This design was run with a modified .lib file in place of the original IHP SG13G2 PDK's. Gate delays, capacitances and power were changed (see the excerpt below), so these are not the results of the original IHP SG13G2. The PDK's .lef, .gds and wire RC files are unchanged.

$ cat src/rtl/ctrl_fsm_param_if.sv
// Control-unit interface: sequencing inputs from the IR/flags side and the
// enable/select outputs that steer the accumulator datapath.
interface ctrl_fsm_param_if #(
    parameter int OPW  = 6,
    parameter int NREG = 4
);
    localparam int ENW = 8 + NREG;

    logic            start;
    logic [OPW-1:0]  instruction;
    logic            z;
    logic            alu_done;
    logic [2:0]      alu_op;
    logic [ENW-1:0]  write_en;
    logic [ENW-1:0]  inc_en;
    logic [ENW-1:0]  clr_en;
    logic [4:0]      read_en;
    logic            busy;
    logic            end_process;
    logic            illegal_op;

    // Control unit side: consumes opcode/flags, drives datapath enables.
    modport master (
        input  start, instruction, z, alu_done,
        output alu_op, write_en, inc_en, clr_en, read_en,
               busy, end_process, illegal_op
    );

    // Datapath side: supplies opcode/flags, consumes enables.
    modport slave (
        output start, instruction, z, alu_done,
        input  alu_op, write_en, inc_en, clr_en, read_en,
               busy, end_process, illegal_op
    );
endinterface

$ cat src/rtl/ctrl_fsm_param.sv
// Multicycle control unit for the accumulator datapath.
// Sequences fetch/decode/execute and drives one-hot enables plus the bus
// source select. Register-file depth and data-memory read latency are
// parameters; multiply waits on an external ALU handshake.
//
//   state      | meaning
//   -----------+-----------------------------------------------------
//   S_IDLE     | after reset, waiting for start
//   S_INIT     | clear PC and AR
//   S_FETCH    | IM -> IR
//   S_DECODE   | latch opcode, dispatch or trap
//   S_EXEC_A   | first (usually only) execute cycle
//   S_EXEC_B   | second execute cycle of STAC
//   S_MEM_WAIT | DM read in flight, MEM_LAT cycles
//   S_ALU_WAIT | multiply in flight, until alu_done
//   S_HALT     | program ended or trapped, waiting for start
module ctrl_fsm_param #(
    parameter int OPW     = 6,
    parameter int NREG    = 4,
    parameter int MEM_LAT = 1
) (
    input  logic             clk,
    input  logic             rst_n,
    ctrl_fsm_param_if.master bus
);

    localparam int ENW = 8 + NREG;

    // Enable bit positions; bit 0 is never driven.
    localparam int B_PC  = 1;
    localparam int B_AR  = 2;
    localparam int B_IR  = 3;
    localparam int B_AC  = 4;
    localparam int B_R   = 5;
    localparam int B_DM  = 6;
    localparam int B_ALU = 7;
    localparam int B_R0  = 8;

    // Bus source codes.
    localparam logic [4:0] RD_NONE = 5'd0;
    localparam logic [4:0] RD_IR   = 5'd4;
    localparam logic [4:0] RD_AC   = 5'd5;
    localparam logic [4:0] RD_R    = 5'd6;
    localparam logic [4:0] RD_DM   = 5'd12;
    localparam logic [4:0] RD_IM   = 5'd13;

    // ALU operation codes.
    localparam logic [2:0] ALU_NONE = 3'd0;
    localparam logic [2:0] ALU_ADD  = 3'd1;
    localparam logic [2:0] ALU_SUB  = 3'd2;
    localparam logic [2:0] ALU_MUL  = 3'd3;
    localparam logic [2:0] ALU_LSH  = 3'd4;

    // Opcodes with fixed encodings; register moves are decoded by range.
    localparam logic [OPW-1:0] OP_NOP    = OPW'(0);
    localparam logic [OPW-1:0] OP_LDAC   = OPW'(1);
    localparam logic [OPW-1:0] OP_LDIAC  = OPW'(2);
    localparam logic [OPW-1:0] OP_STAC   = OPW'(3);
    localparam logic [OPW-1:0] OP_MVACR  = OPW'(4);
    localparam logic [OPW-1:0] OP_MVACAR = OPW'(5);
    localparam logic [OPW-1:0] OP_ADD    = OPW'(6);
    localparam logic [OPW-1:0] OP_SUB    = OPW'(7);
    localparam logic [OPW-1:0] OP_MUL    = OPW'(8);
    localparam logic [OPW-1:0] OP_LSHIFT = OPW'(9);
    localparam logic [OPW-1:0] OP_INAC   = OPW'(10);
    localparam logic [OPW-1:0] OP_CLAC   = OPW'(11);
    localparam logic [OPW-1:0] OP_JPNZ   = OPW'(12);
    localparam logic [OPW-1:0] OP_JMPZ   = OPW'(13);
    localparam logic [OPW-1:0] OP_END    = OPW'(14);

    // Wait counter reload: counts down to zero, last read cycle at zero.
    localparam logic [1:0] LAT_LOAD = 2'(MEM_LAT - 1);

    typedef enum logic [3:0] {
        S_IDLE,
        S_INIT,
        S_FETCH,
        S_DECODE,
        S_EXEC_A,
        S_EXEC_B,
        S_MEM_WAIT,
        S_ALU_WAIT,
        S_HALT
    } state_t;

    state_t          state;
    logic [OPW-1:0]  op_q;
    logic [1:0]      wait_cnt;
    logic            ill_q;

    // Opcode legality: fixed ops 0..14, plus register moves for existing Rk.
    function automatic logic op_legal(input logic [OPW-1:0] op);
        int v;
        v = int'(op);
        return (v < 15) ||
               ((v >= 16) && (v < 16 + NREG)) ||
               ((v >= 32) && (v < 32 + NREG));
    endfunction

    // State sequencing, opcode latch, memory wait counter and trap flag.
    always_ff @(posedge clk or negedge rst_n) begin
        if (!rst_n) begin
            state    <= S_IDLE;
            op_q     <= '0;
            wait_cnt <= '0;
            ill_q    <= 1'b0;
        end else begin
            case (state)
                S_IDLE: begin
                    if (bus.start) state <= S_INIT;
                end
                S_INIT: begin
                    state <= S_FETCH;
                end
                S_FETCH: begin
                    state <= S_DECODE;
                end
                S_DECODE: begin
                    op_q <= bus.instruction;
                    if (!op_legal(bus.instruction)) begin
                        ill_q <= 1'b1;
                        state <= S_HALT;
                    end else if (bus.instruction == OP_MUL) begin
                        state <= S_ALU_WAIT;
                    end else begin
                        state <= S_EXEC_A;
                    end
                end
                S_EXEC_A: begin
                    case (op_q)
                        OP_LDAC, OP_LDIAC: begin
                            wait_cnt <= LAT_LOAD;
                            state    <= S_MEM_WAIT;
                        end
                        OP_STAC: state <= S_EXEC_B;
                        OP_END:  state <= S_HALT;
                        default: state <= S_FETCH;
                    endcase
                end
                S_EXEC_B: begin
                    state <= S_FETCH;
                end
                S_MEM_WAIT: begin
                    if (wait_cnt == 2'd0) begin
                        state <= S_FETCH;
                    end else begin
                        wait_cnt <= wait_cnt - 2'd1;
                    end
                end
                S_ALU_WAIT: begin
                    if (bus.alu_done) state <= S_FETCH;
                end
                S_HALT: begin
                    if (bus.start) begin
                        ill_q <= 1'b0;
                        state <= S_INIT;
                    end
                end
                default: begin
                    state <= S_IDLE;
                end
            endcase
        end
    end

    // Enable decode from registered state and latched opcode. The jump
    // condition (z) and the multiply completion (alu_done) qualify the
    // current cycle directly, so these are decoded rather than registered.
    always_comb begin
        bus.alu_op   = ALU_NONE;
        bus.read_en  = RD_NONE;
        bus.write_en = '0;
        bus.inc_en   = '0;
        bus.clr_en   = '0;
        case (state)
            S_INIT: begin
                bus.clr_en[B_PC] = 1'b1;
                bus.clr_en[B_AR] = 1'b1;
            end
            S_FETCH: begin
                bus.read_en        = RD_IM;
                bus.write_en[B_IR] = 1'b1;
            end
            S_EXEC_A: begin
                case (op_q)
                    OP_NOP: begin
                        bus.inc_en[B_PC] = 1'b1;
                    end
                    OP_LDAC: begin
                        bus.read_en        = RD_AC;
                        bus.write_en[B_AR] = 1'b1;
                    end
                    OP_LDIAC: begin
                        bus.read_en        = RD_IR;
                        bus.write_en[B_AR] = 1'b1;
                    end
                    OP_STAC: begin
                        bus.read_en = RD_AC;
                    end
                    OP_MVACR: begin
                        bus.read_en        = RD_AC;
                        bus.write_en[B_R]  = 1'b1;
                        bus.inc_en[B_PC]   = 1'b1;
                    end
                    OP_MVACAR: begin
                        bus.read_en        = RD_AC;
                        bus.write_en[B_AR] = 1'b1;
                        bus.inc_en[B_PC]   = 1'b1;
                    end
                    OP_ADD, OP_SUB, OP_LSHIFT: begin
                        bus.alu_op          = (op_q == OP_ADD) ? ALU_ADD :
                                              (op_q == OP_SUB) ? ALU_SUB : ALU_LSH;
                        bus.write_en[B_ALU] = 1'b1;
                        bus.inc_en[B_PC]    = 1'b1;
                    end
                    OP_INAC: begin
                        bus.inc_en[B_AC] = 1'b1;
                        bus.inc_en[B_PC] = 1'b1;
                    end
                    OP_CLAC: begin
                        bus.clr_en[B_AC] = 1'b1;
                        bus.inc_en[B_PC] = 1'b1;
                    end
                    OP_JPNZ, OP_JMPZ: begin
                        // Taken jump loads PC from IR and skips the increment.
                        if ((op_q == OP_JPNZ) ? !bus.z : bus.z) begin
                            bus.read_en        = RD_IR;
                            bus.write_en[B_PC] = 1'b1;
                        end else begin
                            bus.inc_en[B_PC] = 1'b1;
                        end
                    end
                    OP_END: begin
                    end
                    default: begin
                        for (int i = 0; i < NREG; i++) begin
                            if (op_q == OPW'(16 + i)) begin
                                bus.read_en           = RD_AC;
                                bus.write_en[B_R0 + i] = 1'b1;
                                bus.inc_en[B_PC]      = 1'b1;
                            end
                            if (op_q == OPW'(32 + i)) begin
                                bus.read_en        = 5'(16 + i);
                                bus.write_en[B_AC] = 1'b1;
                                bus.inc_en[B_PC]   = 1'b1;
                            end
                        end
                    end
                endcase
            end
            S_EXEC_B: begin
                bus.read_en        = RD_AC;
                bus.write_en[B_DM] = 1'b1;
                bus.inc_en[B_PC]   = 1'b1;
            end
            S_MEM_WAIT: begin
                bus.read_en = RD_DM;
                if (wait_cnt == 2'd0) begin
                    bus.write_en[B_AC] = 1'b1;
                    bus.inc_en[B_PC]   = 1'b1;
                end
            end
            S_ALU_WAIT: begin
                bus.alu_op = ALU_MUL;
                if (bus.alu_done) begin
                    bus.write_en[B_ALU] = 1'b1;
                    bus.inc_en[B_PC]    = 1'b1;
                end
            end
            default: begin
            end
        endcase
    end

    // Status outputs decoded from the state register and trap flag.
    assign bus.busy        = (state != S_IDLE) && (state != S_HALT);
    assign bus.end_process = (state == S_HALT);
    assign bus.illegal_op  = ill_q;

endmodule

$ cat src/flat_wrapper.sv
// flat-port wrapper written by rule: the top's interface ports become plain ports
module ctrl_fsm_param_flat 
#(
    parameter int OPW     = 6,
    parameter int NREG    = 4,
    parameter int MEM_LAT = 1
)
  (clk, rst_n, bus_start, bus_instruction, bus_z, bus_alu_done, bus_alu_op, bus_write_en, bus_inc_en, bus_clr_en, bus_read_en, bus_busy, bus_end_process, bus_illegal_op);
  ctrl_fsm_param_if #(.OPW(OPW), .NREG(NREG)) bus_i ();
  input  logic clk;
  input  logic rst_n;
  input wire logic [$bits(bus_i.start)-1:0] bus_start;
  input wire logic [$bits(bus_i.instruction)-1:0] bus_instruction;
  input wire logic [$bits(bus_i.z)-1:0] bus_z;
  input wire logic [$bits(bus_i.alu_done)-1:0] bus_alu_done;
  output wire logic [$bits(bus_i.alu_op)-1:0] bus_alu_op;
  output wire logic [$bits(bus_i.write_en)-1:0] bus_write_en;
  output wire logic [$bits(bus_i.inc_en)-1:0] bus_inc_en;
  output wire logic [$bits(bus_i.clr_en)-1:0] bus_clr_en;
  output wire logic [$bits(bus_i.read_en)-1:0] bus_read_en;
  output wire logic [$bits(bus_i.busy)-1:0] bus_busy;
  output wire logic [$bits(bus_i.end_process)-1:0] bus_end_process;
  output wire logic [$bits(bus_i.illegal_op)-1:0] bus_illegal_op;
  assign bus_i.start = bus_start;
  assign bus_i.instruction = bus_instruction;
  assign bus_i.z = bus_z;
  assign bus_i.alu_done = bus_alu_done;
  assign bus_alu_op = bus_i.alu_op;
  assign bus_write_en = bus_i.write_en;
  assign bus_inc_en = bus_i.inc_en;
  assign bus_clr_en = bus_i.clr_en;
  assign bus_read_en = bus_i.read_en;
  assign bus_busy = bus_i.busy;
  assign bus_end_process = bus_i.end_process;
  assign bus_illegal_op = bus_i.illegal_op;
  ctrl_fsm_param #(.OPW(OPW), .NREG(NREG), .MEM_LAT(MEM_LAT)) u_core (.clk(clk), .rst_n(rst_n), .bus(bus_i));
endmodule
$ cat config.mk
export PLATFORM = ihp-sg13g2
export DESIGN_NAME = ctrl_fsm_param_flat
export DESIGN_NICKNAME = d
export VERILOG_FILES = /design/src/rtl/ctrl_fsm_param_if.sv /design/src/rtl/ctrl_fsm_param.sv /design/src/flat_wrapper.sv
export SDC_FILE = /design/constraint.sdc
export NUM_CORES = 1
export LEC_CHECK = 0
export ABC_AREA = 0
export BUFFER_PORTS_ARGS = -buffer_cell sg13g2_buf_1
export CAP_MARGIN = 20
export CORE_ASPECT_RATIO = 0.9
export CORE_MARGIN = 22
export CORE_UTILIZATION = 50
export DETAILED_ROUTE_END_ITERATION = 10
export LIB_FILES = /design/modified/sg13g2_stdcell_typ_1p20V_25C.lib
export MAX_ROUTING_LAYER = Metal4
export PLACE_DENSITY = 0.81
export SYNTH_ARGS = -nofsm -noshare
export SYNTH_HDL_FRONTEND = slang
export SYNTH_SLANG_ARGS = --single-unit
$ cat constraint.sdc
create_clock -name clk -period 2.4 [get_ports clk]
set_input_delay 0.24 -clock clk [delete_from_list [all_inputs] [get_ports clk]]
set_output_delay 0.24 -clock clk [all_outputs]
set_load 0.01 [all_outputs]
$ cat ihp-sg13g2_excerpts/config.mk
# Excerpt of ihp-sg13g2/config.mk
# The design's config.mk overrides what is set with ?=.
export DONT_USE_CELLS += \
sg13g2_lgcp_1 \
sg13g2_sighold \
sg13g2_slgcp_1 \
sg13g2_dfrbp_2
export CORE_MARGIN ?= 17.5
export PLACE_DENSITY ?= 0.65
export MIN_ROUTING_LAYER    ?= Metal2
export MAX_ROUTING_LAYER    ?= Metal5
$ cat ihp-sg13g2_excerpts/tech.lef
# Excerpt of ihp-sg13g2/lef/sg13g2_tech.lef
LAYER Metal2
  TYPE ROUTING ;
  DIRECTION VERTICAL ;
  PITCH 0.48 ;
  WIDTH 0.20 ;
END Metal2
LAYER Metal3
  TYPE ROUTING ;
  DIRECTION HORIZONTAL ;
  PITCH 0.42 ;
  WIDTH 0.20 ;
END Metal3
LAYER Metal4
  TYPE ROUTING ;
  DIRECTION VERTICAL ;
  PITCH 0.48 ;
  WIDTH 0.20 ;
END Metal4
LAYER Metal5
  TYPE ROUTING ;
  DIRECTION HORIZONTAL ;
  PITCH 0.42 ;
  WIDTH 0.20 ;
END Metal5
# Excerpt of ihp-sg13g2/lef/sg13g2_stdcell.lef
SITE CoreSite
  CLASS CORE ;
  SIZE 0.48 BY 3.78 ;
END CoreSite
$ cat ihp-sg13g2_excerpts/setRC.tcl
# Excerpt of ihp-sg13g2/setRC.tcl
# kohm/um and pF/um, for estimates until the routed wires are extracted.
set_layer_rc -layer Metal2 -resistance 2.53519E-03 -capacitance 1.69121E-04
set_layer_rc -layer Metal3 -resistance 1.54329E-03 -capacitance 1.82832E-04
set_layer_rc -layer Metal4 -resistance 6.31424E-04 -capacitance 1.66454E-04
set_layer_rc -layer Metal5 -resistance 6.84051E-04 -capacitance 8.57431E-05
set_wire_rc -signal -resistance 2.07259E-03 -capacitance 1.73072E-04
set_wire_rc -clock -resistance 2.48603E-03 -capacitance 1.44812E-04
$ cat ihp-sg13g2_excerpts/modified/cells.lib
/* Modified .lib (not the original IHP SG13G2 values) */
/* Excerpt of the modified library that the flow read. Cells: for some kinds of gate, the type with
   the most instances after synthesis of run 1. It also covers part of the worst setup path after
   synthesis of run 1. Delay tables are given for some arcs of that path, cut to the rows and
   columns near its slews and loads. The other tables are samples, cut to their first index points.
   Other cells, attributes and tables are omitted. */
/* /design/modified/sg13g2_stdcell_typ_1p20V_25C.lib (modified) */
library (sg13g2_stdcell_typ_1p20V_25C) {
  delay_model : table_lookup;
  capacitive_load_unit (1,pf);
  leakage_power_unit : "1pW";
  time_unit : "1ns";
  voltage_unit : "1V";
  input_threshold_pct_fall : 50;
  input_threshold_pct_rise : 50;
  nom_voltage : 1.2;
  output_threshold_pct_fall : 50;
  output_threshold_pct_rise : 50;
  slew_lower_threshold_pct_fall : 20;
  slew_lower_threshold_pct_rise : 20;
  slew_upper_threshold_pct_fall : 80;
  slew_upper_threshold_pct_rise : 80;
  power_lut_template (POWER_7x7ds1) {
    variable_1 : input_transition_time;
    variable_2 : total_output_net_capacitance;
  }
  lu_table_template (TIMING_DELAY_7x7ds1) {
    variable_1 : input_net_transition;
    variable_2 : total_output_net_capacitance;
  }
  power_lut_template (passive_POWER_7x1ds1) {
    variable_1 : input_transition_time;
  }
  cell (sg13g2_a21oi_1) {
    area : 9.072;
    cell_leakage_power : 133.938;
    pin (Y) {
      direction : "output";
      function : "!((A1*A2)+B1)";
      max_capacitance : 0.3;
      timing () {
        related_pin : "A1";
        timing_sense : negative_unate;
        timing_type : combinational;
        cell_rise (TIMING_DELAY_7x7ds1) {
          index_1 ("0.0186, 0.0966");
          index_2 ("0.001, 0.0234, 0.039");
          values ( \
            "0.041281, 0.157259, 0.236488", \
            "0.0639301, 0.185823, 0.265425" \
          );
        }
      }
    }
    pin (A1) {
      direction : "input";
      capacitance : 0.00271253;
    }
    pin (A2) {
      direction : "input";
      capacitance : 0.00274454;
    }
    pin (B1) {
      direction : "input";
      capacitance : 0.00259046;
    }
  }
  cell (sg13g2_and2_1) {
    area : 9.072;
    cell_leakage_power : 297.238;
    pin (X) {
      direction : "output";
      function : "(A*B)";
      max_capacitance : 0.3;
    }
    pin (A) {
      direction : "input";
      capacitance : 0.00274596;
    }
    pin (B) {
      direction : "input";
      capacitance : 0.00273901;
    }
  }
  cell (sg13g2_and4_1) {
    area : 14.5152;
    pin (X) {
      direction : "output";
      function : "(A*B*C*D)";
      max_capacitance : 0.3;
      timing () {
        related_pin : "B";
        timing_sense : positive_unate;
        timing_type : combinational;
        cell_rise (TIMING_DELAY_7x7ds1) {
          index_1 ("0.0186, 0.0966, 0.174");
          index_2 ("0.001, 0.0234");
          values ( \
            "0.186271, 0.307764", \
            "0.229287, 0.351196", \
            "0.263618, 0.387659" \
          );
        }
      }
    }
    pin (A) {
      direction : "input";
      capacitance : 0.00255935;
    }
    pin (B) {
      direction : "input";
      capacitance : 0.00269545;
    }
    pin (C) {
      direction : "input";
      capacitance : 0.00269049;
    }
    pin (D) {
      direction : "input";
      capacitance : 0.00269908;
    }
  }
  cell (sg13g2_buf_1) {
    area : 7.2576;
    cell_leakage_power : 115.833;
    pin (X) {
      direction : "output";
      function : "A";
      max_capacitance : 0.3;
      internal_power () {
        related_pin : "A";
        rise_power (POWER_7x7ds1) {
          index_1 ("0.0186, 0.0966");
          index_2 ("0.001, 0.0234");
          values ( \
            "0.00554299, 0.00594069", \
            "0.00527976, 0.00560574" \
          );
        }
      }
    }
    pin (A) {
      direction : "input";
      capacitance : 0.00199178;
    }
  }
  cell (sg13g2_buf_8) {
    area : 23.5872;
    pin (X) {
      direction : "output";
      function : "A";
      max_capacitance : 2.4;
      timing () {
        related_pin : "A";
        timing_sense : positive_unate;
        timing_type : combinational;
        cell_fall (TIMING_DELAY_7x7ds1) {
          index_1 ("0.0186, 0.0966");
          index_2 ("0.001, 0.1872, 0.312");
          values ( \
            "0.0630408, 0.128584, 0.164302", \
            "0.100198, 0.166951, 0.202729" \
          );
        }
      }
    }
    pin (A) {
      direction : "input";
      capacitance : 0.00753789;
    }
  }
  cell (sg13g2_dfrbpq_1) {
    area : 48.9888;
    cell_leakage_power : 811.72;
    pin (Q) {
      direction : "output";
      function : "IQ";
      max_capacitance : 0.3;
      timing () {
        related_pin : "CLK";
        timing_sense : non_unate;
        timing_type : rising_edge;
        cell_fall (TIMING_DELAY_7x7ds1) {
          index_1 ("0.0186, 0.0966");
          index_2 ("0.001, 0.0234, 0.039");
          values ( \
            "0.229885, 0.311586, 0.363159", \
            "0.285922, 0.367811, 0.419588" \
          );
        }
      }
    }
    pin (CLK) {
      direction : "input";
      capacitance : 0.00204956;
      internal_power () {
        rise_power (passive_POWER_7x1ds1) {
          index_1 ("0.0186, 0.0966");
          values ( \
            "0.00850604, 0.00820859" \
          );
        }
      }
    }
    pin (D) {
      direction : "input";
      capacitance : 0.00105052;
    }
    pin (RESET_B) {
      direction : "input";
      capacitance : 0.00376413;
    }
    ff (IQ,IQN) {
      clear : "RESET_B'";
      clocked_on : "CLK";
      next_state : "D";
    }
  }
  cell (sg13g2_inv_1) {
    area : 5.4432;
    cell_leakage_power : 81.9042;
    pin (Y) {
      direction : "output";
      function : "!(A)";
      max_capacitance : 0.3;
    }
    pin (A) {
      direction : "input";
      capacitance : 0.0029248;
    }
  }
  cell (sg13g2_inv_2) {
    area : 7.2576;
    pin (Y) {
      direction : "output";
      function : "!(A)";
      max_capacitance : 0.6;
      timing () {
        related_pin : "A";
        timing_sense : negative_unate;
        timing_type : combinational;
        cell_fall (TIMING_DELAY_7x7ds1) {
          index_1 ("0.0966, 0.174");
          index_2 ("0.001, 0.0468");
          values ( \
            "0.0513272, 0.175874", \
            "0.0644433, 0.226785" \
          );
        }
      }
    }
    pin (A) {
      direction : "input";
      capacitance : 0.00578838;
    }
  }
  cell (sg13g2_mux2_1) {
    area : 18.144;
    cell_leakage_power : 527.165;
    pin (X) {
      direction : "output";
      function : "(!S*A0)+(S*A1)";
      max_capacitance : 0.3;
      timing () {
        related_pin : "A0";
        timing_sense : positive_unate;
        timing_type : combinational;
        cell_rise (TIMING_DELAY_7x7ds1) {
          index_1 ("0.0186, 0.0966, 0.174");
          index_2 ("0.001, 0.0234");
          values ( \
            "0.0863164, 0.163473", \
            "0.125117, 0.202637", \
            "0.151521, 0.230016" \
          );
        }
      }
    }
    pin (A0) {
      direction : "input";
      capacitance : 0.00269713;
    }
    pin (A1) {
      direction : "input";
      capacitance : 0.00279807;
    }
    pin (S) {
      direction : "input";
      capacitance : 0.0048988;
    }
  }
  cell (sg13g2_nand3_1) {
    area : 9.072;
    cell_leakage_power : 145.599;
    pin (Y) {
      direction : "output";
      function : "!(A*B*C)";
      max_capacitance : 0.3;
      timing () {
        related_pin : "A";
        timing_sense : negative_unate;
        timing_type : combinational;
        cell_rise (TIMING_DELAY_7x7ds1) {
          index_1 ("0.0186, 0.0966");
          index_2 ("0.001, 0.0234");
          values ( \
            "0.0368908, 0.128718", \
            "0.0709836, 0.19061" \
          );
        }
      }
    }
    pin (A) {
      direction : "input";
      capacitance : 0.00325414;
    }
    pin (B) {
      direction : "input";
      capacitance : 0.00340072;
    }
    pin (C) {
      direction : "input";
      capacitance : 0.00336646;
    }
  }
  cell (sg13g2_nor2_1) {
    area : 7.2576;
    cell_leakage_power : 158.384;
    pin (Y) {
      direction : "output";
      function : "!(A+B)";
      max_capacitance : 0.3;
    }
    pin (A) {
      direction : "input";
      capacitance : 0.00240214;
    }
    pin (B) {
      direction : "input";
      capacitance : 0.00230606;
    }
  }
  cell (sg13g2_nor2_2) {
    area : 10.8864;
    pin (Y) {
      direction : "output";
      function : "!(A+B)";
      max_capacitance : 0.3;
      timing () {
        related_pin : "B";
        timing_sense : negative_unate;
        timing_type : combinational;
        cell_rise (TIMING_DELAY_7x7ds1) {
          index_1 ("0.0186, 0.0966");
          index_2 ("0.001, 0.0234");
          values ( \
            "0.0304397, 0.0973309", \
            "0.0505532, 0.130577" \
          );
        }
      }
    }
    pin (A) {
      direction : "input";
      capacitance : 0.00458462;
    }
    pin (B) {
      direction : "input";
      capacitance : 0.00442741;
    }
  }
  cell (sg13g2_o21ai_1) {
    area : 9.072;
    cell_leakage_power : 207.69;
    pin (Y) {
      direction : "output";
      function : "!((A1+A2)*B1)";
      max_capacitance : 0.3;
      timing () {
        related_pin : "A1";
        timing_sense : negative_unate;
        timing_type : combinational;
        cell_rise (TIMING_DELAY_7x7ds1) {
          index_1 ("0.0186, 0.0966");
          index_2 ("0.001, 0.0234");
          values ( \
            "0.0808782, 0.270589", \
            "0.115371, 0.309799" \
          );
        }
      }
      internal_power () {
        related_pin : "B1";
        rise_power (POWER_7x7ds1) {
          index_1 ("0.0186, 0.0966");
          index_2 ("0.001, 0.0234");
          values ( \
            "0.00139817, 0.00182217", \
            "0.00127155, 0.00162731" \
          );
        }
      }
    }
    pin (A1) {
      direction : "input";
      capacitance : 0.00296696;
    }
    pin (A2) {
      direction : "input";
      capacitance : 0.00293973;
    }
    pin (B1) {
      direction : "input";
      capacitance : 0.00282447;
    }
  }
  cell (sg13g2_or3_1) {
    area : 12.7008;
    cell_leakage_power : 201.173;
    pin (X) {
      direction : "output";
      function : "(A+B+C)";
      max_capacitance : 0.3;
    }
    pin (A) {
      direction : "input";
      capacitance : 0.002698;
    }
    pin (B) {
      direction : "input";
      capacitance : 0.00262874;
    }
    pin (C) {
      direction : "input";
      capacitance : 0.0024992;
    }
  }
  cell (sg13g2_or4_1) {
    area : 14.5152;
    pin (X) {
      direction : "output";
      function : "(A+B+C+D)";
      max_capacitance : 0.3;
      timing () {
        related_pin : "B";
        timing_sense : positive_unate;
        timing_type : combinational;
        cell_rise (TIMING_DELAY_7x7ds1) {
          index_1 ("0.0966, 0.174");
          index_2 ("0.001, 0.0234, 0.039");
          values ( \
            "0.18273, 0.298699, 0.372875", \
            "0.230617, 0.3486, 0.422683" \
          );
        }
      }
    }
    pin (A) {
      direction : "input";
      capacitance : 0.00269136;
    }
    pin (B) {
      direction : "input";
      capacitance : 0.00259704;
    }
    pin (C) {
      direction : "input";
      capacitance : 0.00256297;
    }
    pin (D) {
      direction : "input";
      capacitance : 0.00247758;
    }
  }
  cell (sg13g2_tielo) {
    area : 7.2576;
    cell_leakage_power : 96.6062;
    pin (L_LO) {
      direction : "output";
      function : "0";
    }
  }
  cell (sg13g2_xnor2_1) {
    area : 14.5152;
    cell_leakage_power : 305.784;
    pin (Y) {
      direction : "output";
      function : "!(A^B)";
      max_capacitance : 0.3;
      timing () {
        related_pin : "A";
        timing_sense : non_unate;
        timing_type : combinational;
        cell_rise (TIMING_DELAY_7x7ds1) {
          index_1 ("0.0186, 0.0966");
          index_2 ("0.001, 0.0234");
          values ( \
            "0.0484125, 0.165909", \
            "0.0729246, 0.194539" \
          );
        }
      }
    }
    pin (A) {
      direction : "input";
      capacitance : 0.00410391;
    }
    pin (B) {
      direction : "input";
      capacitance : 0.00371447;
    }
  }
}
Results with the modified .lib:
Use of the excerpt's cells after synthesis of run 1
- cells by type (cell type ; number ; area (µm²)):
    buf_1 ; 27 ; 196.0
    nor2_1 ; 18 ; 130.6
    o21ai_1 ; 15 ; 136.1
    dfrbpq_1 ; 13 ; 636.9
    nand3_1 ; 11 ; 99.8
    inv_1 ; 11 ; 59.9
    a21oi_1 ; 10 ; 90.7
    mux2_1 ; 6 ; 108.9
    and2_1 ; 4 ; 36.3
    or3_1 ; 3 ; 38.1
    and4_1 ; 2 ; 29.0
    or4_1 ; 2 ; 29.0
    buf_8 ; 1 ; 23.6
    xnor2_1 ; 1 ; 14.5
    nor2_2 ; 1 ; 10.9
    inv_2 ; 1 ; 7.3
    tielo ; 1 ; 7.3
    other types (20) ; 63 ; 644.0
    total ; 190 ; 2298.7

Slew, load and delay along the worst setup path after synthesis of run 1
Ideal clock, no wire load.
- path type: register to output
- clock arrival at the launching flip-flop: 0.0000 ns
- arc by arc (cell type ; arc ; transitions ; slew at the input (ns) ; output load (pF) ; cell delay (ns)):
    dfrbpq_1 ; CLK -> Q ; rise -> fall ; 0.0000 ; 0.0074 ; 0.2399
    buf_8 ; A -> X ; fall -> fall ; 0.0490 ; 0.0252 ; 0.0861
    nor4_2 ; B -> Y ; fall -> rise ; 0.0260 ; 0.0094 ; 0.1560
    inv_2 ; A -> Y ; rise -> fall ; 0.1429 ; 0.0120 ; 0.0946
    nor2_2 ; B -> Y ; fall -> rise ; 0.0673 ; 0.0130 ; 0.0834
    and4_1 ; B -> X ; rise -> rise ; 0.0800 ; 0.0126 ; 0.2834
    or4_1 ; B -> X ; rise -> rise ; 0.1107 ; 0.0100 ; 0.2382
- arrival time: 1.1815 ns
- required time: 2.1600 ns
- path slack: 0.9785 ns

Results with the modified .lib:
==> impl_metrics.tcl, run 1 <==
set metrics [dict create \
    status "complete, no violations" \
    firstDrtPassIters 4 \
    cp.arrival_ps 1620 \
    die_area_mm2 0.0125 \
    start_util 0.535 \
    synthTopCellsByCount "27 x buf_1, 18 x nor2_1, 15 x o21ai_1" \
    worstHoldPathType "input port to register" \
    p_leak_nw 186 \
    synth.top_cell.area_share 0.277 \
    crit_fanout 8 \
    ant_nets 0 \
    synthCells 190 \
    avgViaCountPerCell 5.86 \
    hp-start "bus_start" \
    drc 0 \
    ff2ff_path_depth 5 \
    synthTopCellsByArea "dfrbpq_1 28%, buf_1 8.5%, o21ai_1 5.9%" \
    hold_viol 0 \
    num_rows 16 \
    antenna_found_initial 0 \
    holdPathEnd "u_core.bus.illegal_op" \
    synth_comb_area_leader "simple AND/OR/NAND/NOR gates" \
    cts_tree "built" \
    cp_data_required_time_ps 2160 \
    timing.hold.ws_ps 259 \
    r2r_start "u_core.state[0]" \
    nNetsFinal 244 \
    synth-simple-area-share 0.386 \
    period_needed_ps 1860 \
    clockRootBuffer "buf_4" \
    hold_path_depth 2 \
    core_area_mm2 0.00430 \
    gr-total-overflow 0 \
    crit_type "register to output pin" \
    clock.fmax_mhz 537 \
    dieWidth_um 115 \
    htree_levels 1 \
    peakVddDrop_mv 5.36 \
    io_buffers 37 \
    wl_per_cell_um 23.4 \
    power.total_w 0.00106 \
    period_share 0.777 \
    synth_xor_area_frac 0.0126 \
    relSlewSlack 0.896 \
    cts_resized 0 \
    power_density_mw_per_mm2 411 \
    grt_max_degree 9 \
    cts_setup_buffers 0 \
    rsz0062_at_grt "false" \
    ys_seq_area_frac 0.277 \
    tns_ps 0 \
    tightestPinTransition_ps 262 \
    wl_metal2_mm 2.92 \
    grt_pass1_vias 1366 \
    drive_gt1_frac 0.0474 \
    drv_slew 0 \
    synth_compound_area_frac 0.125 \
    pin_count 58 \
    syn_area_mm2 0.00230 \
    endpoint_kind "output pin" \
    ys_ff_latch 13 \
    synthMuxAreaShare 0.0474 \
    worstSetupStartpointType "register" \
    grt_pass1_wl_mm 8.83 \
    wl_metal4_um 121 \
    nWellTaps 0 \
    r2r_setup_slack_ps 810 \
    syn_avg_cell_area_um2 12.1 \
    cts_sinks 13 \
    wl_metal3_mm 2.39 \
    wl_mm 5.43 \
    hold_buffers 0 \
    syn_to_final_growth_pct 12.7 \
    dp_hpwl_mm 4.67 \
    num_vias 1359 \
    reg2reg_to "u_core.state[3]" \
    yosysWarnings 1 \
    drt_iter0_markers 110 \
    synth.distinct_cells 37 \
    fp.dieH_um 108 \
    grt_usage 0.0837 \
    insertedDiodeCount 0 \
    insertion_delay_ps 170 \
    drv_fanout 0 \
    cap_violations 0 \
    synth_top_area_cell "dfrbpq_1" \
    path_clk_slew_ps 40 \
    numCtsBuffers 3 \
    synth_ff_type "dfrbpq_1" \
    fin_worst_skew_ps 0.962 \
    gp_congestion 0.647 \
    synth_most_common_cell "buf_1" \
    cts_buffer_depth 2 \
    setup_viol 0 \
]
==> cell usage in the layout, fill, tap and decap left out, types with 3 or more instances in the layout <==
cell | netlist | layout
and2_1 | 4 | 4
dfrbpq_1 | 13 | 13
a22oi_1 | 3 | 3
buf_4 | 2 | 3
nand3_1 | 11 | 11
nor4_1 | 6 | 6
nand2_1 | 7 | 7
inv_1 | 11 | 11
buf_1 | 27 | 52
a21oi_1 | 10 | 10
mux2_1 | 6 | 6
nor2b_1 | 7 | 7
tielo | 1 | 20
nand2b_1 | 9 | 9
nor2_1 | 18 | 18
nor3_1 | 12 | 12
or3_1 | 3 | 3
o21ai_1 | 15 | 15
==> through the flow <==
step,setup slack [ps],util,instance area [µm²],instances
4_1_cts,543,0.603,2590,232
6_report,536,0.603,2590,232
3_3_place_gp,845,0.591,2540,228
3_5_place_dp,752,0.591,2540,228
5_1_grt,384,0.603,2590,232
2_1_floorplan,978,-,2440,209
==> metal layers <==
metal	share of wire	global-route usage	vias up
Metal1	-	-	699
Metal2	0.54	0.157	621
Metal3	0.44	0.0916	39
Metal4	0.022	0	0
Metal5	0	-	-
==> flip-flops by register name (all words and copies together), names as in the netlist <==
name                   cells
u_core.bus.illegal_op      1
u_core.op_q                6
u_core.state               4
u_core.wait_cnt            2
==> report_power, final <==
| part | internal [W] | switching, W | total, W |
|---|---|---|---|
| logic | 0.000236 | 0.000357 | 0.000592 |
| clock network | 0.0000522 | 0.0000388 | 0.0000911 |
| registers | 0.000319 | 0.0000619 | 0.000381 |
| total | 0.000607 | 0.000457 | 0.00106 |
==> worst max-delay path: stages, from the launching register on <==
cell and delay, ps:
dfrbpq_1 320, buf_1 170, nor4_2 190, inv_2 120, nor2_2 120, and4_1 270
or4_1 180, buf_1 100
==> cell families after synthesis <==
family,Yosys count
buf+inv,45
flops,13
simple gates,93
compound gates,30
mux,6
other cells,1
xor+xnor,2
==> area by class of cell <==
type / instances / area, µm²
Clock buffer: 4 / 52.6
Fill cell: 250 / 1710
Inverter: 12 / 67.1
Multi-Input combinational cell: 131 / 1310
Sequential cell: 13 / 637
Tie cell: 20 / 145
Timing Repair Buffer: 52 / 377
==> how the worst max path moves through the flow <==
stage	startpoint	to	slack [ps]	cells after the start
floorplan	u_core.state[0]	bus_read_en[2]	980	6
global placement	u_core.state[0]	bus_read_en[2]	850	7
detailed placement	u_core.state[0]	bus_read_en[2]	750	7
CTS	u_core.state[0]	bus_read_en[2]	540	7
global route	u_core.state[0]	bus_read_en[2]	380	7
finish	u_core.state[0]	bus_read_en[2]	540	7
Note: power is estimated with default switching activity, not from simulation.
==> inputs of run 2 (changes only) <==
==> constraint.sdc (replaced) <==
create_clock -name clk -period 1.95 [get_ports clk]
set_input_delay 0.195 -clock clk [delete_from_list [all_inputs] [get_ports clk]]
set_output_delay 0.195 -clock clk [all_outputs]
set_load 0.01 [all_outputs]
Results with the modified .lib:
==> run 2 against run 1 <==
  * Core utilization is 0.38 points higher
  * Register-to-register slack worse by 470 ps
  * Routed wire length is 3.4% higher
  * Sequential cell count stayed put
  * Clock power is 23% higher
  * Clock skew hardly changed
  * Critical path depth stayed put
  * Global-route usage is 0.21 points higher
  * Worst setup slack worse by 340 ps
  * First-iteration DRC count is 5.5% higher
  * Combinational power is 28% higher
  * Sequential share of layout area is 0.15 points lower
  * Largest power group unchanged
==> impl_metrics.tcl, run 2 (synthesis results as in run 1) <==
set metrics [dict create \
    r2r_setup_slack_ps 340 \
    start_util 0.535 \
    cap_violations 0 \
    die_area_mm2 0.0125 \
    layout_setup_ws_ps 196 \
    syn_to_final_growth_pct 13.4 \
    drv_slew 0 \
    worstPathCellList "buf_1 -> buf_2 -> nor2b_1 -> and2_1 -> nor2b_1 -> or3_1 -> buf_1" \
    drc 0 \
    largest_register "u_core.op_q" \
    antenna_found_initial 0 \
    insertion_delay_ps 170 \
    wl_metal3_mm 2.41 \
    dpl_worst_slack_ps 349 \
    grt_max_degree 9 \
    wl_metal2_mm 3.11 \
    cts_buffer_depth 2 \
    rsz0062_at_grt "false" \
    tns_ps 0 \
    numCtsBuffers 3 \
    wl_metal4_um 82 \
    hp-start "bus_start" \
    ff2ff_path_depth 6 \
    setup_viol 0 \
    drv_fanout 0 \
    p_leak_nw 184 \
    hold_path_depth 2 \
    worstHoldPathType "input port to register" \
    path_clk_slew_ps 40 \
    fp.dieH_um 108 \
    critPathTopFamily "simple AND/OR/NAND/NOR gates" \
    gr-total-overflow 0 \
    wl_per_cell_um 24.0 \
    holdPathEnd "u_core.bus.illegal_op" \
    cts_resized 0 \
    fin_worst_skew_ps 0.532 \
    clock.fmax_mhz 570 \
    layout_commonest_cell "buf_1" \
    dp_hpwl_mm 4.77 \
    gp_congestion 0.660 \
    grt_pass1_vias 1376 \
    cp_slowest_cell "dfrbpq_1" \
    cts_setup_buffers 0 \
    peakVddDrop_mv 6.38 \
    io_buffers 37 \
    layout_common_cells "53 x buf_1, 20 x tielo, 18 x nor2_1" \
    power_density_mw_per_mm2 514 \
    crit_fanout 8 \
    firstDrtPassIters 4 \
    ant_nets 0 \
    drt_iter0_markers 116 \
    cts_sinks 13 \
    top_regs "u_core.op_q (6), u_core.state (4), u_core.wait_cnt (2)" \
    cp_data_required_time_ps 1750 \
    num_rows 16 \
    endpoint_kind "output pin" \
    relSlewSlack 0.894 \
    wl_mm 5.61 \
    reg2reg_to "u_core.bus.illegal_op" \
    max_stage_delay_ps 310 \
    core_area_mm2 0.00430 \
    path_buf_inv 3 \
    insertedDiodeCount 0 \
    nNetsFinal 246 \
    drive_gt1_frac 0.0513 \
    htree_levels 1 \
    nWellTaps 0 \
    largest_reg_flops 6 \
    period_share 0.900 \
    avgViaCountPerCell 5.51 \
    grt_pass1_wl_mm 8.77 \
    grt_usage 0.0858 \
    hold_buffers 0 \
    dieWidth_um 115 \
    status "complete, no violations" \
    tightestPinTransition_ps 266 \
    r2r_start "u_core.state[1]" \
    clockRootBuffer "buf_4" \
    num_vias 1290 \
    pin_count 58 \
    cts_tree "built" \
    crit_type "register to output pin" \
    period_needed_ps 1750 \
    worstSetupStartpointType "register" \
    cp.arrival_ps 1560 \
    hold_viol 0 \
]
run 2: cell types whose count changed in the layout (fill, tap and decap cells not counted):
cell   delta
buf_1     +1
buf_2     +1
run 2: per-stage QoR:
step	util	cell area, µm²	std cells	power (W)	hold WS (ps)
4_1_cts	0.606	2610	234	0.00132	201
5_1_grt	0.607	2610	234	0.00145	194
3_3_place_gp	0.594	2550	230	0.00119	392
2_1_floorplan	-	2440	209	0.00103	287
6_report	0.607	2610	234	0.00134	205
3_5_place_dp	0.594	2550	230	0.00121	383
run 2: routing by layer:
metal | up-vias | track usage | share of wire
Metal4 | 0 | 0 | 0.015
Metal5 | - | - | 0
Metal1 | 704 | - | -
Metal3 | 19 | 0.0975 | 0.43
Metal2 | 567 | 0.156 | 0.56
run 2: worst max-delay path by stage:
stage / from / endpoint / depth (start not counted)
6_report: u_core.state[0] / bus_read_en[0] / 7
5_1_grt: u_core.state[0] / bus_read_en[0] / 7
4_1_cts: u_core.state[0] / bus_read_en[2] / 6
3_5_place_dp: u_core.state[0] / bus_read_en[2] / 6
3_3_place_gp: u_core.state[0] / bus_read_en[0] / 7
2_1_floorplan: u_core.state[0] / bus_read_en[2] / 6
run 2: worst register-to-register path, delay by kind of cell, from the launching register on:
kind	cells	stage delay (ps)
AOI/OAI and AO/OA	1	80
buffers and inverters	2	370
DFF	1	350
and+or+nand+nor	3	620
run 2: where the power goes:
group          switching (W)  total, W  internal [W]
clock              0.0000473  0.000112     0.0000642
combinational       0.000458  0.000755      0.000297
sequential         0.0000792  0.000472      0.000393
run 2: cell type report:
type	instances	area, µm²
Inverter	12	67.1
Tie cell	20	145
Clock buffer	4	52.6
Fill cell	253	1690
Sequential cell	13	637
Multi-Input combinational cell	131	1310
Timing Repair Buffer	54	394
